`src/rtl/restoring_divider_pkg.sv`:
```
// Shared definitions for the sequential restoring divider: controller states
// and the default operand width.
package restoring_divider_pkg;

    localparam int DIV_WIDTH = 4;

    typedef enum logic [1:0] {
        IDLE,
        CALC,
        ZERO
    } div_state_e;

endpackage

```
`src/rtl/restoring_divider_if.sv`:
```
// Request/result bundle of the restoring divider. The master issues operands
// and start; the slave (the divider) returns busy, done and the results.
interface restoring_divider_if
    import restoring_divider_pkg::*;
#(
    parameter int WIDTH = DIV_WIDTH
);

    logic             start;
    logic [WIDTH-1:0] dividend;
    logic [WIDTH-1:0] divisor;
    logic             busy;
    logic             done;
    logic [WIDTH-1:0] quotient;
    logic [WIDTH-1:0] remainder;
    logic             div_by_zero;

    modport master (
        output start, dividend, divisor,
        input  busy, done, quotient, remainder, div_by_zero
    );

    modport slave (
        input  start, dividend, divisor,
        output busy, done, quotient, remainder, div_by_zero
    );

endinterface

```
`src/rtl/restoring_divider_sub_step.sv`:
```
// Combinational (WIDTH+1)-bit subtractor built as a ripple borrow chain.
// Produces the trial difference and the final borrow of one divider step.
module sub_step #(
    parameter int WIDTH = 4
) (
    input  logic [WIDTH:0] minuend_i,
    input  logic [WIDTH:0] subtrahend_i,
    output logic [WIDTH:0] diff_o,
    output logic           borrow_o
);

    logic [WIDTH+1:0] borrowChain;

    assign borrowChain[0] = 1'b0;

    // One full-subtractor cell per bit; the borrow ripples towards the MSB.
    for (genvar i = 0; i <= WIDTH; i++) begin : g_cell
        assign diff_o[i] = minuend_i[i] ^ subtrahend_i[i] ^ borrowChain[i];
        assign borrowChain[i+1] = (~minuend_i[i] & subtrahend_i[i]) |
                                  (~(minuend_i[i] ^ subtrahend_i[i]) & borrowChain[i]);
    end

    assign borrow_o = borrowChain[WIDTH+1];

endmodule

```
`src/rtl/seven_seg.sv`:
```
// Hex digit to seven-segment encoder, segments ordered {g,f,e,d,c,b,a},
// active-high.
module seven_seg (
    input  logic [3:0] digit_i,
    output logic [6:0] seg_o
);

    always_comb begin
        seg_o = 7'h00;
        case (digit_i)
            4'h0: seg_o = 7'h3F;
            4'h1: seg_o = 7'h06;
            4'h2: seg_o = 7'h5B;
            4'h3: seg_o = 7'h4F;
            4'h4: seg_o = 7'h66;
            4'h5: seg_o = 7'h6D;
            4'h6: seg_o = 7'h7D;
            4'h7: seg_o = 7'h07;
            4'h8: seg_o = 7'h7F;
            4'h9: seg_o = 7'h6F;
            4'hA: seg_o = 7'h77;
            4'hB: seg_o = 7'h7C;
            4'hC: seg_o = 7'h39;
            4'hD: seg_o = 7'h5E;
            4'hE: seg_o = 7'h79;
            4'hF: seg_o = 7'h71;
            default: seg_o = 7'h00;
        endcase
    end

endmodule

```
`src/rtl/restoring_divider.sv`:
```
// Sequential unsigned restoring divider, one quotient bit per clock.
// Define RESTORING_DIVIDER_SEG_EN to add the seg port showing quotient[3:0].
module restoring_divider
    import restoring_divider_pkg::*;
#(
    parameter int WIDTH = DIV_WIDTH
) (
    input  logic                clk,
    input  logic                rst,
    restoring_divider_if.slave  bus
`ifdef RESTORING_DIVIDER_SEG_EN
    ,
    output logic [6:0]          seg
`endif
);

    localparam int CW = (WIDTH > 1) ? $clog2(WIDTH) : 1;
    localparam logic [CW-1:0] LAST_ITER = CW'(WIDTH - 1);

    div_state_e       state_q, state_d;
    logic [WIDTH-1:0] partRem_q, partRem_d;
    logic [WIDTH-1:0] shiftQ_q, shiftQ_d;
    logic [WIDTH-1:0] divisor_q, divisor_d;
    logic [CW-1:0]    iterCnt_q, iterCnt_d;
    logic [WIDTH-1:0] quotient_q, quotient_d;
    logic [WIDTH-1:0] remainder_q, remainder_d;
    logic             divByZero_q, divByZero_d;
    logic             done_q, done_d;

    logic [WIDTH:0]   trialIn;
    logic [WIDTH:0]   trialDiff;
    logic             trialBorrow;
    logic             diffTopUnused;

    // The partial remainder is always below the divisor, so WIDTH bits hold it;
    // the extra bit only matters inside the trial subtraction.
    assign trialIn = {partRem_q, shiftQ_q[WIDTH-1]};
    assign diffTopUnused = trialDiff[WIDTH];

    sub_step #(.WIDTH(WIDTH)) u_subStep (
        .minuend_i    (trialIn),
        .subtrahend_i ({1'b0, divisor_q}),
        .diff_o       (trialDiff),
        .borrow_o     (trialBorrow)
    );

    always_ff @(posedge clk) begin
        if (rst) begin
            state_q     <= IDLE;
            partRem_q   <= '0;
            shiftQ_q    <= '0;
            divisor_q   <= '0;
            iterCnt_q   <= '0;
            quotient_q  <= '0;
            remainder_q <= '0;
            divByZero_q <= 1'b0;
            done_q      <= 1'b0;
        end else begin
            state_q     <= state_d;
            partRem_q   <= partRem_d;
            shiftQ_q    <= shiftQ_d;
            divisor_q   <= divisor_d;
            iterCnt_q   <= iterCnt_d;
            quotient_q  <= quotient_d;
            remainder_q <= remainder_d;
            divByZero_q <= divByZero_d;
            done_q      <= done_d;
        end
    end

    always_comb begin
        state_d     = state_q;
        partRem_d   = partRem_q;
        shiftQ_d    = shiftQ_q;
        divisor_d   = divisor_q;
        iterCnt_d   = iterCnt_q;
        quotient_d  = quotient_q;
        remainder_d = remainder_q;
        divByZero_d = divByZero_q;
        done_d      = 1'b0;

        case (state_q)
            IDLE: begin
                if (bus.start) begin
                    // The dividend is captured on both paths; ZERO reports it back.
                    shiftQ_d = bus.dividend;
                    if (bus.divisor != '0) begin
                        divisor_d = bus.divisor;
                        partRem_d = '0;
                        iterCnt_d = '0;
                        state_d   = CALC;
                    end else begin
                        state_d   = ZERO;
                    end
                end
            end

            CALC: begin
                if (!trialBorrow) begin
                    partRem_d = trialDiff[WIDTH-1:0];
                    shiftQ_d  = {shiftQ_q[WIDTH-2:0], 1'b1};
                end else begin
                    partRem_d = trialIn[WIDTH-1:0];
                    shiftQ_d  = {shiftQ_q[WIDTH-2:0], 1'b0};
                end
                iterCnt_d = iterCnt_q + 1'b1;
                if (iterCnt_q == LAST_ITER) begin
                    quotient_d  = shiftQ_d;
                    remainder_d = partRem_d;
                    divByZero_d = 1'b0;
                    done_d      = 1'b1;
                    state_d     = IDLE;
                end
            end

            ZERO: begin
                quotient_d  = '1;
                remainder_d = shiftQ_q;
                divByZero_d = 1'b1;
                done_d      = 1'b1;
                state_d     = IDLE;
            end

            default: state_d = IDLE;
        endcase
    end

    assign bus.busy        = (state_q != IDLE);
    assign bus.done        = done_q;
    assign bus.quotient    = quotient_q;
    assign bus.remainder   = remainder_q;
    assign bus.div_by_zero = divByZero_q;

`ifdef RESTORING_DIVIDER_SEG_EN
    logic [3:0] segNibble;

    assign segNibble = 4'(quotient_q);

    seven_seg u_sevenSeg (
        .digit_i (segNibble),
        .seg_o   (seg)
    );
`endif

endmodule

```
`src/flat_wrapper.sv`:
```
// flat-port wrapper written by rule: the top's interface ports become plain ports
module restoring_divider_flat import restoring_divider_pkg::*;
#(
    parameter int WIDTH = DIV_WIDTH
)
  (clk, rst, bus_start, bus_dividend, bus_divisor, bus_busy, bus_done, bus_quotient, bus_remainder, bus_div_by_zero);
  restoring_divider_if #(.WIDTH(WIDTH)) bus_i ();
  input  logic clk;
  input  logic rst;
  input wire logic [$bits(bus_i.start)-1:0] bus_start;
  input wire logic [$bits(bus_i.dividend)-1:0] bus_dividend;
  input wire logic [$bits(bus_i.divisor)-1:0] bus_divisor;
  output wire logic [$bits(bus_i.busy)-1:0] bus_busy;
  output wire logic [$bits(bus_i.done)-1:0] bus_done;
  output wire logic [$bits(bus_i.quotient)-1:0] bus_quotient;
  output wire logic [$bits(bus_i.remainder)-1:0] bus_remainder;
  output wire logic [$bits(bus_i.div_by_zero)-1:0] bus_div_by_zero;
  assign bus_i.start = bus_start;
  assign bus_i.dividend = bus_dividend;
  assign bus_i.divisor = bus_divisor;
  assign bus_busy = bus_i.busy;
  assign bus_done = bus_i.done;
  assign bus_quotient = bus_i.quotient;
  assign bus_remainder = bus_i.remainder;
  assign bus_div_by_zero = bus_i.div_by_zero;
  restoring_divider #(.WIDTH(WIDTH)) u_core (.clk(clk), .rst(rst), .bus(bus_i));
endmodule
```
`config.mk`:
```
export PLATFORM = ihp-sg13g2
export DESIGN_NAME = restoring_divider_flat
export DESIGN_NICKNAME = d
export VERILOG_FILES = /design/src/rtl/restoring_divider_pkg.sv /design/src/rtl/restoring_divider_if.sv /design/src/rtl/restoring_divider_sub_step.sv /design/src/rtl/seven_seg.sv /design/src/rtl/restoring_divider.sv /design/src/flat_wrapper.sv
export SDC_FILE = /design/constraint.sdc
export NUM_CORES = 1
export LEC_CHECK = 0
export ABC_AREA = 1
export BUFFER_PORTS_ARGS = -buffer_cell sg13g2_buf_2
export CAP_MARGIN = 20
export CORE_AREA = 18 18 85 88
export CTS_BUF_LIST = sg13g2_buf_8
export CTS_CLUSTER_DIAMETER = 150
export DETAILED_ROUTE_END_ITERATION = 8
export DIE_AREA = 0 0 103 106
export PLACE_DENSITY = 0.78
export SYNTH_ARGS = -nofsm -noshare
export SYNTH_HDL_FRONTEND = slang
export SYNTH_SLANG_ARGS = --single-unit
```
`constraint.sdc`:
```
create_clock -name clk -period 1.6 [get_ports clk]
set_clock_uncertainty 0.15 [all_clocks]
set_input_delay 0.08 -clock clk [delete_from_list [all_inputs] [get_ports clk]]
set_output_delay 0.08 -clock clk [all_outputs]
set_load 0.005 [all_outputs]
```
==> results of run 1 <==
## worst max path at each step
stage | start | slack [ns] | depth (start not counted) | to
4_1_cts | bus_start | 0.21 | 10 | u_core.iterCnt_q[1]$_SDFFE_PP0P_
2_1_floorplan | u_core.shiftQ_q[3]$_SDFFE_PP0P_ | 0.44 | 11 | u_core.partRem_q[0]$_SDFFE_PP0P_
3_5_place_dp | u_core.divisor_q[0]$_SDFFE_PP0P_ | 0.29 | 11 | u_core.shiftQ_q[0]$_SDFFE_PP0P_
5_1_grt | bus_start | 0.07 | 10 | u_core.iterCnt_q[1]$_SDFFE_PP0P_
3_3_place_gp | u_core.divisor_q[0]$_SDFFE_PP0P_ | 0.35 | 10 | u_core.bus.remainder[1]$_SDFFE_PP0P_
6_report | bus_start | 0.19 | 10 | u_core.iterCnt_q[1]$_SDFFE_PP0P_
## cell usage after synthesis, types with 3 or more instances
cell / instances / share of area
nor2b_1: 4 / 0.015
nor2_1: 4 / 0.012
nand3_1: 12 / 0.045
dfrbpq_1: 26 / 0.53
nor2_2: 3 / 0.014
a21oi_1: 24 / 0.090
xnor2_1: 3 / 0.018
o21ai_1: 14 / 0.053
a22oi_1: 4 / 0.018
buf_1: 3 / 0.0090
nand2_1: 15 / 0.045
a221oi_1: 3 / 0.018
nand2_2: 8 / 0.036
inv_1: 21 / 0.047
## area by class of cell
type	count	area, sq um	area share
clock buffer	5	118	0.0393
inverter	24	143	0.0478
clock inverter	2	10.9	0.00363
tie	26	189	0.0630
sequential	26	1270	0.425
multi-input combinational	100	949	0.317
timing repair buffer	33	314	0.105
## state kept, by name, indices dropped and copies added (netlist names), 2 cells and up
name                  cells
u_core.bus.quotient       4
u_core.bus.remainder      4
u_core.divisor_q          4
u_core.partRem_q          4
u_core.shiftQ_q           4
u_core.iterCnt_q          2
u_core.state_q            2
## through the flow
| stage | instances | worst slack, ns | hold WS [ns] |
|---|---|---|---|
| 2_1_floorplan | 180 | 0.444 | 0.0464 |
| 3_3_place_gp | 205 | 0.354 | 0.0742 |
| 3_5_place_dp | 205 | 0.286 | 0.0755 |
| 4_1_cts | 216 | 0.209 | 0.00228 |
| 5_1_grt | 216 | 0.0749 | 0.0116 |
| 6_report | 216 | 0.187 | 0.00838 |
## what timing repair did
| item | CTS | global route |
|---|---|---|
| endpoints found under the hold margin | 4 | 0 |
| endpoints found under the setup margin | 0 | 0 |
| hold buffers | 4 | 0 |
## cells by family (layout without fill, tap and decap cells)
| family | Yosys count | in the layout | synth area share |
|---|---|---|---|
| AND/OR/NAND/NOR | 51 | 51 | 0.191 |
| AO/OA/AOI/OAI | 46 | 46 | 0.185 |
| buffers and inverters | 28 | 64 | 0.0746 |
| flip-flops | 26 | 26 | 0.529 |
| XOR/XNOR | 3 | 3 | 0.0181 |
| other | 1 | 26 | 0.00301 |
## metal layers
metal   global-route usage  vias to the layer above
Metal1                   -                      632
Metal2               0.156                      496
Metal3              0.0804                       16
Metal4                   0                        0
Metal5                   0                        -
## where the power goes
group          switching, W  internal, W
Clock              0.000158     0.000235
Combinational      0.000110    0.0000648
Sequential        0.0000185     0.000923
Total              0.000287      0.00122
## worst max-delay path, stage by stage
cell and delay (ns):
dlygate4sd3_1 0.34, buf_2 0.07, inv_1 0.05, a21oi_2 0.12, inv_1 0.13, a21oi_1 0.11
inv_1 0.12, nor2b_1 0.10, o21ai_1 0.08, a21oi_1 0.07
==> results.toml, run 1 <==
[floorplan]
start_util = 0.531
io_pins = 22
row_count = 18
die_area_sq_um = 10900
die_x_um = 103
taps = 0
core_area_sq_um = 4540
die-height_um = 106

[global_routing]
track_usage = 0.0562
grt_pass1_vias = 1149
grt_pass1_wl_mm = 6.62
antenna_found_initial = 0
grt-ovfl-total = 0
grt_max_degree = 9

[yosys]
synth-seq-cells = 26
syn_avg_cell_area_sq_um = 15.5
synthCells = 155
synthDistinctLibCells = 22
synth_area_sq_um = 2410
ys_warn_count = 1
synth-seq-area-share = 0.529
synth_ff_type = "dfrbpq_1"

[placement]
dpl_cell_area_sq_um = 2800
globalplace.congestion = 0.479
port_buffers = 21
dp_hpwl_mm = 3.30

[route]
wire_per_inst_um = 19.0
dr_wl_metal4_um = 82
routed_wl_mm = 4.10
route.metal3.wl_mm = 1.73
ant_nets = 0
vias = 1144
vias_per_cell = 5.30
metal2Wirelength_mm = 2.29
drt_iter0_drc = 59
routed.top_layer = "Metal4"
drt_pass1_iterations = 4
drc_errors = 0

[worst_setup_path]
start_kind = "input pin"
rrSetupSlack_ns = 0.28
crit_type = "input pin to flip-flop"
rr_startpoint = "u_core.divisor_q[0]$_SDFFE_PP0P_"
endpoint_kind = "flip-flop"
rr_worst_depth = 10
worstReg2RegEnd = "u_core.bus.remainder[1]$_SDFFE_PP0P_"
crit_fanout = 5
critPathArrivalTime_ns = 1.28
crit_required_ns = 1.47

[pwr]
ir_drop_uv = 11900
powerDensity_nw_per_um2 = 503
power_w = 0.00151
power.leakage_nw = 111

[final_layout]
fill_cells = 235
most-common-layout-cells = "dfrbpq_1, tiehi, a21oi_1"
utilization = 0.660
drive_gt1_frac = 0.199
fin_area_sq_um = 3000
nNetsFinal = 227
area_growth_pct = 24.4
num_antenna_cells = 0

[hold_path]
min-delay-start = "bus_divisor[2]"
whs_endpoint = "u_core.divisor_q[2]$_SDFFE_PP0P_"
min_path_type = "input pin to flip-flop"
whs_path_depth = 3

[sta]
fanout_violations = 0
slew_headroom = 0.896
max_freq_mhz = 708
setup_viol = 0
worst_pin_slew_ns = 0.260
period_needed_ns = 1.41
period_share = 0.883
rsz0062_at_grt = "no"
fin_tns_setup_ns = 0
finalHoldViolations = 0
slew_violations = 0

[clocking]
cts_tree = "done"
path_clk_slew_ns = 0.03
cts_setup_buffers = 0
clock-sinks = 26
ctsHtreeMaxLevel = 2
max-clock-path-buffers = 2
clock_latency_ns = 0.14
root_buffer = "buf_8"
ctsResizeCount = 0
cts_inserted_buffers = 5

[status]
run_status = "complete, no violations"

[run]
max-cap-violations = 0
(Power assumes the default switching activity.)
==> inputs of run 2 (changes only) <==
- CORE_AREA: 18 18 85 88 -> 18 18 91 87
- DIE_AREA: 0 0 103 106 -> 0 0 109 105
- PLACE_DENSITY: 0.78 -> 0.76
- clock period: 1.6 -> 1.15 ns (I/O delays scaled with it)
==> run 2 against run 1 <==
Against the previous run:
- the run now ends with setup timing unresolved
- design area rose by 13%
- worst setup slack worse by 0.34 ns
- clock power grew 43%
- first-iteration DRC count increased by 17%
- flip-flop and latch count stayed put
- global-route usage is 0.89 points higher
- final cell count up 16%
- via count increased by 20%
- power grew 49%
- combinational power rose by 110%
==> results.toml, run 2 (synthesis results as in run 1) <==
[floorplan]
core_area_sq_um = 4930
row_count = 18
die-height_um = 105
taps = 0
io_pins = 22
die_area_sq_um = 11400
die_x_um = 109
start_util = 0.489

[placement]
dp_hpwl_mm = 3.57
globalplace.congestion = 0.505
place_ws_ns = -0.124
dp_cells = 222
dpl_cell_area_sq_um = 2930
port_buffers = 21

[global_routing]
track_usage = 0.0651
grt.busiest_layer = "Metal2"
gr-usage-metal4 = 0.00525
grt_max_degree = 9
grt_util_metal3 = 0.0889
grt-ovfl-total = 0
grt_pass1_wl_mm = 8.27
grt_pass1_vias = 1380
antenna_found_initial = 0
use_metal2 = 0.182

[pwr]
powerDensity_nw_per_um2 = 666
ir_drop_uv = 12100
power.leakage_nw = 119
power_w = 0.00225

[clocking]
cts_inserted_buffers = 5
clock_latency_ns = 0.15
max-clock-path-buffers = 2
cts_tree = "done"
ctsHtreeMaxLevel = 2
clock-sinks = 26
root_buffer = "buf_8"
path_clk_slew_ns = 0.03

[sta]
holdWs_ns = 0.00510
slew_headroom = 0.908
slew_violations = 0
fanout_violations = 0
setup_ws_ns = -0.151
finalHoldViolations = 0
worst_pin_slew_ns = 0.231
rsz0062_at_grt = "yes"
setup_viol = 10
period_share = 1.13
period_needed_ns = 1.30
max_freq_mhz = 769

[hold_path]
whs_endpoint = "u_core.state_q[1]$_SDFFE_PP0P_"
min-delay-start = "bus_divisor[0]"
whs_path_depth = 4
min_path_type = "input pin to flip-flop"

[worst_setup_path]
crit_required_ns = 1.02
crit_chain = "inv_4 > nand2_2 > o21ai_1 > nand2_2 > nand2_2 > nand2_2 > nand2_2 > nand2_2 > buf_1 > nand3_1 > nand3_1 > a21oi_1"
crit_top_cell = "nand2_2"
worstReg2RegEnd = "u_core.bus.remainder[0]$_SDFFE_PP0P_"
start_kind = "flip-flop"
critPathArrivalTime_ns = 1.17
crit_path_max_incr_delay_ns = 0.19
crit_type = "flip-flop to flip-flop"
rr_startpoint = "u_core.shiftQ_q[3]$_SDFFE_PP0P_"
rrSetupSlack_ns = -0.15
rr_worst_depth = 12
slowest_stage = "dfrbpq_2"
endpoint_kind = "flip-flop"
crit_fanout = 5

[final_layout]
num_antenna_cells = 0
most-common-layout-cells = "buf_1, tiehi, a21oi_1, buf_2"
area_growth_pct = 40.2
nNetsFinal = 262
instances_no_fill = 251
drive_gt1_frac = 0.243
fin_area_sq_um = 3380
layout_commonest_cell = "buf_1"

[status]
violations = "setup timing"
run_status = "complete, but fails checks"

[route]
vias_per_cell = 5.47
route.metal3.wl_mm = 1.98
metal2Wirelength_mm = 2.74
drc_errors = 0
dr_wl_metal4_um = 364
ant_nets = 0
drt_iter0_drc = 69
drt_pass1_iterations = 4
routed_wl_mm = 5.09
wire_per_inst_um = 20.3
vias = 1373

[run]
max-cap-violations = 0
run 2: report_power, final:
part / internal (W) / switching, W
registers: 0.00129 / 0.0000249
clock network: 0.000327 / 0.000235
logic: 0.000174 / 0.000200
total: 0.00179 / 0.000460
run 2: worst max-delay path, delay by kind of cell (launching register included):
kind | cells | cell delay [ns]
compound gates | 2 | 0.22
buf+inv | 2 | 0.12
flops | 1 | 0.19
simple gates | 8 | 0.50
run 2: through the flow:
stage	TNS [ns]	utilization
after CTS	-1.19	0.663
after detailed placement	-0.930	0.594
after global placement	-0.133	0.594
final	-1.29	0.685
after floorplan	0	-
after global routing	-2.19	0.685
run 2: repair_timing:
| item | 4_1_cts | 5_1_grt |
|---|---|---|
| resized for setup | 3 | 17 |
| pin swaps | 4 | 12 |
| setup buffers | 9 | 6 |
| endpoints found under the setup margin | 10 | 17 |
| hold buffers | 8 | 0 |
| hold endpoints to repair | 10 | 0 |
run 2: area by class of cell:
class | count | area [sq um]
clock buffers | 5 | 118
clock inverters | 2 | 10.9
fillers | 242 | 1550
inverters | 24 | 156
multi-input cells | 100 | 976
flip-flops and latches | 26 | 1280
tie cells | 26 | 189
repair buffers | 68 | 648
run 2: how the worst max path moves through the flow:
| stage | from | end | slack (ns) | cells after the start |
|---|---|---|---|---|
| 3_3_place_gp | u_core.shiftQ_q[3]$_SDFFE_PP0P_ | u_core.bus.remainder[0]$_SDFFE_PP0P_ | -0.04 | 11 |
| 2_1_floorplan | u_core.shiftQ_q[3]$_SDFFE_PP0P_ | u_core.partRem_q[0]$_SDFFE_PP0P_ | 0.002 | 11 |
| 6_report | u_core.shiftQ_q[3]$_SDFFE_PP0P_ | u_core.bus.remainder[0]$_SDFFE_PP0P_ | -0.15 | 12 |
| 4_1_cts | u_core.shiftQ_q[3]$_SDFFE_PP0P_ | u_core.bus.remainder[3]$_SDFFE_PP0P_ | -0.14 | 12 |
| 5_1_grt | u_core.shiftQ_q[3]$_SDFFE_PP0P_ | u_core.bus.remainder[0]$_SDFFE_PP0P_ | -0.25 | 12 |
| 3_5_place_dp | u_core.divisor_q[1]$_SDFFE_PP0P_ | u_core.partRem_q[2]$_SDFFE_PP0P_ | -0.12 | 10 |
run 2: metal layers:
metal   vias to the layer above  share of wire
Metal1                      710              -
Metal2                      613           0.54
Metal3                       50           0.39
Metal4                        0          0.072
Metal5                        -              0
==> inputs of run 3 (changes only) <==
- CTS_CLUSTER_DIAMETER: 150 -> 80
- MAX_ROUTING_LAYER: default -> Metal4
==> run 3 against run 2 <==
Against the previous run:
- the flow still finishes with violations (setup timing)
- register-to-register slack got worse by 0.02 ns
- design area did not move
- clock power about the same
- utilization unchanged
- power is essentially flat
- flip-flop and latch count unchanged
- highest routed layer unchanged
==> results.toml, run 3 (synthesis results as in run 1) <==
[clocking]
path_clk_slew_ns = 0.03
clock_latency_ns = 0.15
cts_tree = "done"
clock-sinks = 26
ctsHtreeMaxLevel = 2
cts_inserted_buffers = 5
root_buffer = "buf_8"
max-clock-path-buffers = 2

[hold_path]
min-delay-start = "bus_divisor[2]"
min_path_type = "input pin to flip-flop"

[placement]
place_ws_ns = -0.124
port_buffers = 21
globalplace.congestion = 0.626
dpl_cell_area_sq_um = 2930
dp_cells = 222
dp_hpwl_mm = 3.57

[sta]
setup_ws_ns = -0.168
fanout_violations = 0
worst_pin_slew_ns = 0.227
period_share = 1.15
rsz0062_at_grt = "yes"
max_freq_mhz = 758
slew_violations = 0
period_needed_ns = 1.32
slew_headroom = 0.909
finalHoldViolations = 0
fin_tns_setup_ns = -1.44
setup_viol = 10

[pwr]
powerDensity_nw_per_um2 = 665
power.leakage_nw = 119
ir_drop_uv = 12300

[final_layout]
multi_input_area_sq_um = 976
drive_gt1_frac = 0.243
regArea_sq_um = 1280
area_growth_pct = 40.2
fin_area_sq_um = 3380
layout_commonest_cell = "buf_1"
most-common-layout-cells = "buf_1, tiehi, a21oi_1, buf_2"
fill_cells = 242
nNetsFinal = 262
num_antenna_cells = 0
instances_no_fill = 251

[floorplan]
start_util = 0.489
taps = 0
core_area_sq_um = 4930
die-height_um = 105
io_pins = 22
row_count = 18
die_x_um = 109
die_area_sq_um = 11400

[route]
ant_nets = 0
drt_pass1_iterations = 4
wire_per_inst_um = 20.3
drt_iter0_drc = 80
vias_per_cell = 5.48
vias = 1375
routed_wl_mm = 5.08
drc_errors = 0

[global_routing]
antenna_found_initial = 0
track_usage = 0.0915
grt_pass1_vias = 1395
grt-ovfl-total = 0
grt_pass1_wl_mm = 8.27
grt_max_degree = 9

[worst_setup_path]
crit_chain = "inv_4 > nand2_2 > o21ai_1 > nand2_2 > nand2_2 > nand2_2 > nand2_2 > nand2_2 > buf_1 > nand3_1 > nand3_1 > a21oi_1"
rr_startpoint = "u_core.shiftQ_q[3]$_SDFFE_PP0P_"
startpoint = "u_core.shiftQ_q[3]$_SDFFE_PP0P_"
crit_fanout = 5
start_kind = "flip-flop"
endpoint_kind = "flip-flop"
slowest_stage = "dfrbpq_2"
crit_type = "flip-flop to flip-flop"
crit_required_ns = 1.02
crit_path_max_incr_delay_ns = 0.19
critPathArrivalTime_ns = 1.19
crit_top_cell = "nand2_2"

[run]
max-cap-violations = 0

[status]
run_status = "complete, but fails checks"
violations = "setup timing"
run 3: per-layer routing:
metal,vias to the layer above,GRT usage,wire (um)
Metal5,-,-,0
Metal4,0,0.00656,389
Metal3,55,0.0886,1970
Metal2,611,0.181,2720
Metal1,709,-,-
run 3: metrics by stage:
stage	power, W	utilization	hold slack [ns]
3_5_place_dp	0.00158	0.594	0.0803
4_1_cts	0.00219	0.663	0.00374
3_3_place_gp	0.00157	0.594	0.0753
2_1_floorplan	0.00149	-	0.0239
6_report	0.00225	0.685	0.00220
5_1_grt	0.00233	0.685	0.0232
run 3: area by class of cell:
type                    instances  share of cell area
clock buffers                   5              0.0349
clock inverters                 2             0.00322
inverters                      24              0.0462
multi-input cells             100               0.289
flip-flops and latches         26               0.379
tie cells                      26              0.0559
repair buffers                 68               0.192
run 3: path summary, 6_finish.rpt:
kind / end / slack (ns) / cells past startpoint
min: u_core.state_q[1]$_SDFFE_PP0P_ / 0.002 / 4
max: u_core.bus.remainder[0]$_SDFFE_PP0P_ / -0.17 / 12
max reg2reg: u_core.bus.remainder[0]$_SDFFE_PP0P_ / -0.17 / 12
min reg2reg: u_core.bus.quotient[3]$_SDFFE_PP0P_ / 0.15 / 2
run 3: where the power goes:
part,switching [W],internal [W]
clock,0.000234,0.000327
combinational,0.000201,0.000174
sequential,0.0000249,0.00129
total,0.000460,0.00179
run 3: timing repair:
| item | 4_1_cts | 5_1_grt |
|---|---|---|
| setup buffers | 9 | 6 |
| pin swaps | 4 | 12 |
| resized for setup | 3 | 17 |
| endpoints found under the setup margin | 10 | 17 |
| endpoints found under the hold margin | 10 | 0 |
| hold buffers | 8 | 0 |
run 3: critical path, delay by kind of cell, from the launching register on:
kind            cells  cell delay, ns
buf+inv             2            0.13
flops               1            0.19
compound gates      2            0.21
simple gates        8            0.51
